**config.mk**
```make
export PLATFORM = ihp-sg13g2
export DESIGN_NAME = gpr_wr_arb
export DESIGN_NICKNAME = d
export VERILOG_FILES = /design/src/rtl/gpr_wr_arb.sv
export SDC_FILE = /design/constraint.sdc
export NUM_CORES = 1
export LEC_CHECK = 0
export BUFFER_PORTS_ARGS = -buffer_cell sg13g2_buf_2
export CORE_AREA = 18 18 157 160
export DETAILED_ROUTE_END_ITERATION = 8
export DIE_AREA = 0 0 175 178
export PLACE_DENSITY = 0.73
export SLEW_MARGIN = 10
export SYNTH_ARGS = -nofsm -noshare
export SYNTH_HDL_FRONTEND = slang
export SYNTH_SLANG_ARGS = --single-unit
```
**constraint.sdc**
```tcl
create_clock -name clk -period 2.13 [get_ports clk]
set_input_delay 0.1065 -clock clk [delete_from_list [all_inputs] [get_ports clk]]
set_output_delay 0.1065 -clock clk [all_outputs]
set_load 0.1 [all_outputs]
```
**src/rtl/gpr_wr_arb.sv**
```systemverilog
// Register-file write arbiter: pipeline writeback has fixed priority, long-latency results queue in a 2-entry FIFO (1-cycle min, 0 with GPR_ARB_BYPASS_EN).
// Backpressure only on the lu side via lu_ready (FIFO full); the pipeline is never stalled and a younger wb write kills queued entries to the same register.
module gpr_wr_arb (
  input  logic        clk,
  input  logic        reset,
  input  logic        wb_we,
  input  logic [4:0]  wb_a3,
  input  logic [31:0] wb_wd,
  input  logic        lu_valid,
  input  logic [4:0]  lu_a3,
  input  logic [31:0] lu_wd,
  output logic        lu_ready,
  input  logic [4:0]  pend_a1,
  input  logic [4:0]  pend_a2,
  output logic        pend_hit,
  output logic        gpr_we,
  output logic [4:0]  gpr_a3,
  output logic [31:0] gpr_wd
);

  logic [1:0]       count_q, count_d;
  logic             rd_ptr_q, rd_ptr_d;
  logic             wr_ptr_q, wr_ptr_d;
  logic [1:0][4:0]  a3_q, a3_d;
  logic [1:0][31:0] wd_q, wd_d;
  logic [1:0]       live_q, live_d;

  logic wb_live, head_live, accept, bypass, pop, enq, enq_live;

  assign wb_live   = wb_we && (wb_a3 != 5'd0);
  assign head_live = (count_q != 2'd0) && live_q[rd_ptr_q];
  assign lu_ready  = (count_q != 2'd2) && !reset;
  assign accept    = lu_valid && lu_ready;

`ifdef GPR_ARB_BYPASS_EN
  assign bypass = accept && (count_q == 2'd0) && !wb_live && (lu_a3 != 5'd0);
`else
  assign bypass = 1'b0;
`endif

  // Dead heads drain every cycle; live heads wait for a free write port.
  assign pop      = (count_q != 2'd0) && (!live_q[rd_ptr_q] || !wb_live);
  assign enq      = accept && !bypass;
  assign enq_live = (lu_a3 != 5'd0) && !(wb_live && (wb_a3 == lu_a3));

  always_comb begin
    gpr_we = 1'b0;
    gpr_a3 = 5'd0;
    gpr_wd = 32'd0;
    if (wb_live) begin
      gpr_we = 1'b1;
      gpr_a3 = wb_a3;
      gpr_wd = wb_wd;
    end else if (head_live) begin
      gpr_we = 1'b1;
      gpr_a3 = a3_q[rd_ptr_q];
      gpr_wd = wd_q[rd_ptr_q];
    end else if (bypass) begin
      gpr_we = 1'b1;
      gpr_a3 = lu_a3;
      gpr_wd = lu_wd;
    end
  end

  always_comb begin
    pend_hit = 1'b0;
    for (int i = 0; i < 2; i++) begin
      if (live_q[i] && (((pend_a1 != 5'd0) && (a3_q[i] == pend_a1)) ||
                        ((pend_a2 != 5'd0) && (a3_q[i] == pend_a2))))
        pend_hit = 1'b1;
    end
  end

  always_comb begin
    a3_d   = a3_q;
    wd_d   = wd_q;
    live_d = live_q;
    // Younger pipeline write to the same register supersedes queued results.
    for (int i = 0; i < 2; i++) begin
      if (wb_live && (a3_q[i] == wb_a3)) live_d[i] = 1'b0;
    end
    if (pop) live_d[rd_ptr_q] = 1'b0;
    if (enq) begin
      a3_d[wr_ptr_q]   = lu_a3;
      wd_d[wr_ptr_q]   = lu_wd;
      live_d[wr_ptr_q] = enq_live;
    end
    rd_ptr_d = rd_ptr_q ^ pop;
    wr_ptr_d = wr_ptr_q ^ enq;
    count_d  = count_q + {1'b0, enq} - {1'b0, pop};
  end

  always_ff @(posedge clk or posedge reset) begin
    if (reset) begin
      count_q  <= 2'd0;
      rd_ptr_q <= 1'b0;
      wr_ptr_q <= 1'b0;
      a3_q     <= '0;
      wd_q     <= '0;
      live_q   <= 2'b00;
    end else begin
      count_q  <= count_d;
      rd_ptr_q <= rd_ptr_d;
      wr_ptr_q <= wr_ptr_d;
      a3_q     <= a3_d;
      wd_q     <= wd_d;
      live_q   <= live_d;
    end
  end

endmodule

```
After elaboration in Yosys (flattened, before gate mapping):

Cells that the tools add are included.

* add/subtract/negate cells: 2
* bitwise logic cells: 4
* reductions and logical operators: 29
* order comparisons: 4
* equality and inequality tests: 8
* muxes and demuxes: 29

Operators by type and width (count)
* $mux 32: 5
* $bwmux 64: 1
* $eq 5x5->1: 7
* $demux 32 s1: 1
* $mux 5: 5
* $reduce_bool 5->1: 4
* $logic_and 1x1->1: 17
* $bwmux 10: 1
* $mux 1: 10
* $demux 5 s1: 1
* $logic_not 1->1: 4
* $lt 1x2->1 const B: 2
* $mux 2: 2
* $logic_or 1x1->1: 3
* $add 2x1->2: 1
* $and 2x2->2: 1
* $bwmux 2: 1
* $demux 1 s1: 2
* $ge 1x1->1 const B: 2
* $ne 2x2->1 const B: 1
* $not 2->2: 1
* $reduce_bool 2->1: 1
* $sub 2x1->2: 1
* $xor 1x1->1: 2

* output and inout bits: 40
* register bits: 80
* input bits: 88
* word-level logic and storage cells: 84

Longest topological paths before layout:

Gate-level depths: netlist of run 1.

* word-level depth: 9
* depth in mapped cells: 8
* gate-level depth less buffers: 5

Worst setup path before layout of run 1:

No wires, ideal clock.

* path type: input to register
* start: in reset
* end: reg a3_q[3] (netlist bit)
* cell stages on the path: 6
* slack: 0.467 ns
* required time: 2.008 ns
* buffers on the path: 2
* data arrival time: 1.541 ns
* setup time: 0.122 ns
* path through: inv_2 nand2_1 nor3_2 buf_4 buf_4 mux2_1

* longest elaborated chain between the ends: 3

RTL lines
* start, declared: line 5 `input logic reset,`
* $logic_not 1->1 (no source line)
* $logic_and 1x1->1: line 32 `assign lu_ready = (count_q != 2'd2) && !reset;`
* $logic_and 1x1->1: line 33 `assign accept = lu_valid && lu_ready;`
* end signal, assigned: line 98 `a3_q <= '0;`
* end signal, assigned: line 105 `a3_q <= a3_d;`
* end, declared: line 24 `logic [1:0][4:0] a3_q, a3_d;`

Every way passes these cells.
A chain may end at the register's enable or synchronous reset.

Worst setup path after layout of run 1:

* start: reg rd_ptr_q
* end: out gpr_wd[13]

* longest elaborated chain between the ends: 5
* elaborated cells on any way between the ends: 7
* those cells by class: mux: 6; reduce/logical: 1

RTL lines
* start, declared: line 22 `logic rd_ptr_q, rd_ptr_d;`
* start signal, assigned: line 103 `rd_ptr_q <= rd_ptr_d;`
* $mux 1 (implied by the code) (2 in series): line 31 `assign head_live = (count_q != 2'd0) && live_q[rd_ptr_q];`
* $logic_and 1x1->1: line 31
* $mux 32 *: line 54 `end else if (head_live) begin`
* $mux 32 *: line 50 `if (wb_live) begin`
* end, declared: line 18 `output logic [31:0] gpr_wd`

Mark *: on every way between the ends. The rest lies on a longest branch, timed or not. The select of a mux whose other input is x is not followed.

==> results of run 1 <==
==> per-layer routing <==
layer   share of wire  wire length, um
Metal2           0.56             9910
Metal3           0.41             7236
Metal4          0.025              439
Metal5              0                0
==> cell usage in the layout (no fill, tap or decap), types with 6 or more instances in the layout <==
cell type / instances
sg13g2_nand3_1: 7
sg13g2_buf_2: 101
sg13g2_a21oi_1: 41
sg13g2_nor3_1: 24
sg13g2_xnor2_1: 14
sg13g2_o21ai_1: 8
sg13g2_buf_16: 47
sg13g2_dfrbpq_1: 80
sg13g2_buf_1: 51
sg13g2_xor2_1: 23
sg13g2_nor4_1: 6
sg13g2_nor2b_1: 40
sg13g2_mux2_1: 75
sg13g2_nor3_2: 21
sg13g2_a21o_1: 37
sg13g2_dlygate4sd3_1: 9
==> report_power, final <==
group	internal, uW	switching, uW	total (uW)
registers	3050	334	3380
logic	1310	1280	2580
clock network	1120	461	1580
==> final cells by class <==
class	count	area (sq um)
fill	955	7816
inverter	5	29.03
sequential	80	3919
timing repair buffer	192	2840
clock buffer	17	749.3
multi-input combinational	314	4048
==> cells by family (layout without fill, tap and decap cells) <==
group | after synthesis | in the layout | synth area share
simple gates | 114 | 114 | 0.1434
xor+xnor | 37 | 37 | 0.06345
buf+inv | 50 | 214 | 0.05874
flops | 80 | 80 | 0.4630
compound gates | 88 | 88 | 0.1106
mux | 75 | 75 | 0.1608
==> sequential cells by signal, indices dropped and copies added, names as in the netlist <==
| register | flops |
|---|---|
| a3_q | 10 |
| wr_ptr_q | 1 |
| rd_ptr_q | 1 |
| wd_q | 64 |
| live_q | 2 |
| count_q | 2 |
==> worst paths after layout <==
kind | startpoint | end | slack, ns | depth (start not counted)
worst max register to register | count_q[1] | wd_q[51] | 0.71 | 6
worst min-delay path | lu_wd[5] | wd_q[37] | 0.02 | 2
max in group asynchronous | reset | wd_q[2] | 1.28 | 5
min in group asynchronous | reset | wr_ptr_q | 0.08 | 2
worst min register to register | wr_ptr_q | wr_ptr_q | 0.30 | 1
worst max-delay path | rd_ptr_q | gpr_wd[13] | 0.16 | 8
==> critical path: stages (launching register included) <==
cell             delay [ns]
sg13g2_dfrbpq_1        0.17
sg13g2_buf_1           0.13
sg13g2_o21ai_1         0.27
sg13g2_nand2b_2        0.19
sg13g2_buf_2           0.16
sg13g2_buf_1           0.21
sg13g2_nor3_2          0.13
sg13g2_a21o_1          0.09
sg13g2_buf_2           0.21
==> stage by stage <==
| stage | instances | worst slack [ns] | power [uW] | hold slack, ns | util |
|---|---|---|---|---|---|
| 2_1_floorplan | 444 | 0.4671 | 5175 | 0.2357 | - |
| 3_3_place_gp | 582 | 0.5661 | 5890 | 0.2899 | 0.5509 |
| 3_5_place_dp | 582 | 0.4987 | 5975 | 0.2907 | 0.5509 |
| 4_1_cts | 605 | 0.1546 | 7588 | 0.001236 | 0.5946 |
| 5_1_grt | 608 | 0.001912 | 7873 | 0.0001864 | 0.5971 |
| 6_report | 608 | 0.1604 | 7549 | 0.01924 | 0.5971 |
==> implementation parameters, run 1 <==
Parameter                              Value

Run status
  Run status    complete, but fails checks
  Violations in the final reports    fanout limit

Floorplanning
  Starting Density    0.4363
  Die H    178 um
  Core box area    19400 sq um
  Count of standard-cell rows    37
  Number of top-level design ports    128
  Overall die area    31150 sq um
  X dimension of the die    175 um
  N_taps    0

Setup path
  Critical Path Source Type    register
  CP required    2.02 ns
  Arrival time worst endpoint    1.86 ns
  CP endpoint kind    output port
  Largest fanout of any net on the critical path    8
  Crit Path Category    register to output port

Placed design
  Port buffer count    127
  DP Area    10690 sq um
  Routability cong.    0.5306
  Half-perimeter wire length after detailed placement    14220 um

Clocking
  Clock buffer count from CTS    17
  Post-CTS setup buffer count    0
  Clock net sink count    80
  Buffer cell driving the clock tree root    sg13g2_buf_8
  Clock transition at the registers of the reported paths    0.03 ns
  Count of cells resized by post-cts repair    0
  H-Tree Depth    4
  Clk buf depth    2
  Total of hold buffers inserted after clock tree synthesis    6
  Clock latency on the worst-skew pair    0.29 ns
  CTS tree    done

Synth
  Yosys Warn Count    1
  Biggest area consumer among synthesized cells    sg13g2_dfrbpq_1
  Post-Synthesis Mean Instance Area    19.06 sq um
  Most used flip-flop cell after synthesis    sg13g2_dfrbpq_1
  List of most frequent post-synthesis cells    80 x sg13g2_dfrbpq_1, 75 x sg13g2_mux2_1, 41 x sg13g2_a21oi_1
  Nets in the synthesized netlist    532
  Part of the Yosys area used for sequential elements    0.4630
  Syn Inst Count    444
  Post-synthesis register bit count    80
  Main area contributors after synthesis    sg13g2_dfrbpq_1 46%, sg13g2_mux2_1 16%, sg13g2_a21o_1 5.6%
  Most frequently used cell type in the post-synthesis netlist    sg13g2_dfrbpq_1
  Proportion of netlist area held by the largest area contributor    0.4630
  Mapped cell area    8464 sq um
  Post-synthesis cell type count    28

Power
  P per Cell Area    651.6 nW/um^2
  P_leak    0.6079 uW
  Max VDD drop    8.381 mV

Routing
  DRC violations left    0
  Vias/cell    6.007
  Pre-antenna DRT Iters    4
  Avg WL per Cell    28.92 um
  Total vias in the final route    3652
  Post-detailed-routing wire length    17590 um
  Count of routing violations after the opening detailed-route iteration    135
  Post-DRT Antenna Nets    0

Timing
  Min Clock Period, post-route    1.970 ns
  Final-report setup violation count    0
  Number of max-fanout violations in the final report    1
  Pin slew with the least headroom to its limit    0.3921 ns
  Final worst clock skew    0.002399 ns
  Number of failing hold endpoints at the final stage    0
  Highest Clock Rate    0.5077 GHz
  Post-Route Setup TNS    0 ns
  Final slew viol count    0
  Tightest slew margin relative to the limit    0.8436
  Final worst path period share    0.9247
  Setup repair after global routing missed its margin    no

Cells and area
  Nets    698
  Post-route cell area    11580 sq um
  Synth-to-layout area growth    36.87%
  Antenna Diode Count    0
  Fraction of layout cells with a size suffix above 1    0.2862

GRT
  Gr usage total    0.07681
  Via count of the first global-routing pass    3865
  Total gr overflow    0
  Initial antenna violation count    0
  Most Used Layer, Global Route    Metal2
  Pin count of the biggest net entering global routing    17
  Global routing usage on Metal4    0
  Global-route Metal3 utilization    0.1121
  First-pass GRT wire length    27220 um
  Metal2 global-route usage    0.2077

Flow run
  Max-capacitance violation count    0

Hold path
  Path class of the lowest-slack min-delay path    input pin to register
(Power assumes the default switching activity.)
==> run 2, diff against run 1 <==
- REMOVE_ABC_BUFFERS: default -> 1
==> run 2 against run 1 <==
Effect of this change:
- the flow still finishes with violations (fanout limit)
- first-iteration DRC count up 51%
- worst hold slack worse by 0.0015 ns
- sequential cell count unchanged
- highest routed layer unchanged
- sequential share of layout area up 1.4 points
- global-route usage up 0.14 points
- sequential power about the same
==> implementation parameters, run 2 (synthesis gave the netlist of run 1 again) <==
Parameter                              Value

Run status
  Violations in the final reports    fanout limit
  Run status    complete, but fails checks

Floorplanning
  Die H    178 um (unchanged)
  Core box area    19400 sq um (unchanged)
  Count of standard-cell rows    37 (unchanged)
  X dimension of the die    175 um (unchanged)
  N_taps    0 (unchanged)
  Overall die area    31150 sq um (unchanged)
  Starting Density    0.4363 (unchanged)
  Number of top-level design ports    128 (unchanged)

Placed design
  DP Area    10250 sq um (-4.1%)
  Routability cong.    0.5479 (+3.3%)
  Half-perimeter wire length after detailed placement    14470 um (+1.8%)
  Placement Setup Slack    0.5253 ns (+0.02656 ns)
  Port buffer count    127 (unchanged)

Setup path
  Delay of the slowest cell on the worst path    0.25 ns (-0.02 ns)
  Slowest stage cell on the critical path    sg13g2_o21ai_1
  Reg-to-reg setup timing slack    0.72 ns (about the same)
  Crit Path Category    register to output port
  Critical path buffers and inverters    3 (-1)
  Largest fanout of any net on the critical path    8 (unchanged)
  Arrival time worst endpoint    1.82 ns (-0.04 ns)
  Cell type with the highest occurrence count on the critical path    sg13g2_buf_1
  Critical Path Source Type    register
  Critical path's top delay family    buffers and inverters
  Critical Path, Cell by Cell    o21ai_1 > nand2b_2 > buf_1 > buf_1 > nor3_2 > a21o_1 > buf_2
  CP required    2.02 ns (about the same)
  R2R cell count    6 (unchanged)
  Critical R2R Capture    wd_q[39]
  CP endpoint kind    output port
  Origin of the critical flop-to-flop path    count_q[0]

Cells and area
  Nets    703 (+0.72%)
  Area of the multi-input gates    4048 sq um (unchanged)
  Register containing the most flip-flops in the final layout    wd_q
  Leading cell type in the layout, fill and taps excluded    sg13g2_buf_2
  Number of flip-flops in the largest register    64 (unchanged)
  Footprint of the flip-flops and latches    3919 sq um (unchanged)
  Leading cell types in the layout, fill and taps excluded    122 x sg13g2_buf_2, 80 x sg13g2_dfrbpq_1, 75 x sg13g2_mux2_1, 49 x sg13g2_buf_1, 41 x sg13g2_a21oi_1
  Synth-to-layout area growth    31.25%
  Antenna Diode Count    0 (unchanged)
  Biggest registers after layout    wd_q x64, a3_q x10
  Post-route cell area    11110 sq um (-4.1%)
  Fraction of layout cells with a size suffix above 1    0.2985 (+0.01235)
  Fill cells    1022 (+7.0%)

Clocking
  Buffer cell driving the clock tree root    sg13g2_buf_8
  CTS tree    done
  Clock buffer count from CTS    17 (unchanged)
  Clock net sink count    80 (unchanged)
  Clock latency on the worst-skew pair    0.29 ns (about the same)
  Clk buf depth    2 (unchanged)
  H-Tree Depth    4 (unchanged)
  Clock transition at the registers of the reported paths    0.03 ns (about the same)

Hold path
  Endpoint of the worst hold-timing path    wd_q[28]
  Min-Delay Path Depth    2 (unchanged)
  Source of the worst hold timing path    lu_wd[28]
  Path class of the lowest-slack min-delay path    input pin to register

Timing
  Post-Route Setup TNS    0 ns (unchanged)
  Number of failing hold endpoints at the final stage    0 (unchanged)
  Setup repair after global routing missed its margin    no
  Min Clock Period, post-route    1.931 ns (-0.03821 ns)
  Final-report setup violation count    0 (unchanged)
  Final worst clock skew    0.006277 ns (+0.003878 ns)
  Highest Clock Rate    0.5178 GHz (+2.0%)
  Number of max-fanout violations in the final report    1 (unchanged)
  Final worst-path setup slack    0.1986 ns (+0.03821 ns)
  Final worst path period share    0.9068 (-0.01794)
  Final slew viol count    0 (unchanged)
  Pin slew with the least headroom to its limit    0.3714 ns (-0.02068 ns)
  Tightest slew margin relative to the limit    0.8519 (+0.008247)

GRT
  First-pass GRT wire length    27640 um (+1.5%)
  Gr usage total    0.07818 (+0.001370)
  Total gr overflow    0 (unchanged)
  Pin count of the biggest net entering global routing    17 (unchanged)
  Via count of the first global-routing pass    4018 (+4.0%)
  Initial antenna violation count    0 (unchanged)

Power
  P_leak    0.6165 uW (+1.4%)
  Max VDD drop    23.82 mV (+180%)
  P per Cell Area    670.6 nW/um^2 (+2.9%)

Routing
  Post-detailed-routing wire length    18160 um (+3.3%)
  DRC violations left    0 (unchanged)
  Vias/cell    6.122 (+1.9%)
  Post-DRT Antenna Nets    0 (unchanged)
  Count of routing violations after the opening detailed-route iteration    204 (+51%)
  Avg WL per Cell    29.63 um (+2.4%)
  Total vias in the final route    3753 (+2.8%)
  Pre-antenna DRT Iters    4 (unchanged)

Flow run
  Max-capacitance violation count    0 (unchanged)
run 2: worst max path at each step:
stage                  start    endpoint  slack, ns  cells past startpoint
floorplan           wb_a3[0]   gpr_a3[3]      -0.68                      4
global placement    rd_ptr_q  gpr_wd[14]       0.59                     10
detailed placement  rd_ptr_q  gpr_wd[10]       0.53                      7
CTS                 rd_ptr_q  gpr_wd[10]       0.21                     10
global route        rd_ptr_q  gpr_wd[10]       0.03                     10
finish              rd_ptr_q  gpr_wd[12]       0.20                      7
run 2: cell type report:
| type | count | area share |
|---|---|---|
| multi-input cells | 314 | 0.3644 |
| flip-flops and latches | 80 | 0.3528 |
| repair buffers | 197 | 0.2128 |
| clock buffers | 17 | 0.06745 |
| inverters | 5 | 0.002613 |
run 2: through the flow:
step	power [uW]	util	instances	hold slack, ns
2_1_floorplan	5057	-	399	0.2357
3_3_place_gp	5759	0.5281	589	0.2904
3_5_place_dp	5846	0.5281	589	0.3001
4_1_cts	7464	0.5667	606	0.001583
5_1_grt	7771	0.5726	613	0.0004912
6_report	7450	0.5726	613	0.01769
run 2: repair_timing:
item	in CTS	in global routing
endpoints found under the hold margin	0	11
resized for setup	0	0
setup buffers	0	0
hold buffers	0	7
run 2: layer usage:
metal	track usage	wire, um
Metal5	0	0
Metal4	0.001187	265
Metal3	0.1238	8103
Metal2	0.1973	9792
run 2: power by group:
group	switching, uW	total [uW]	internal (uW)
clock network	477	1600	1120
logic	1260	2440	1180
registers	360	3410	3050
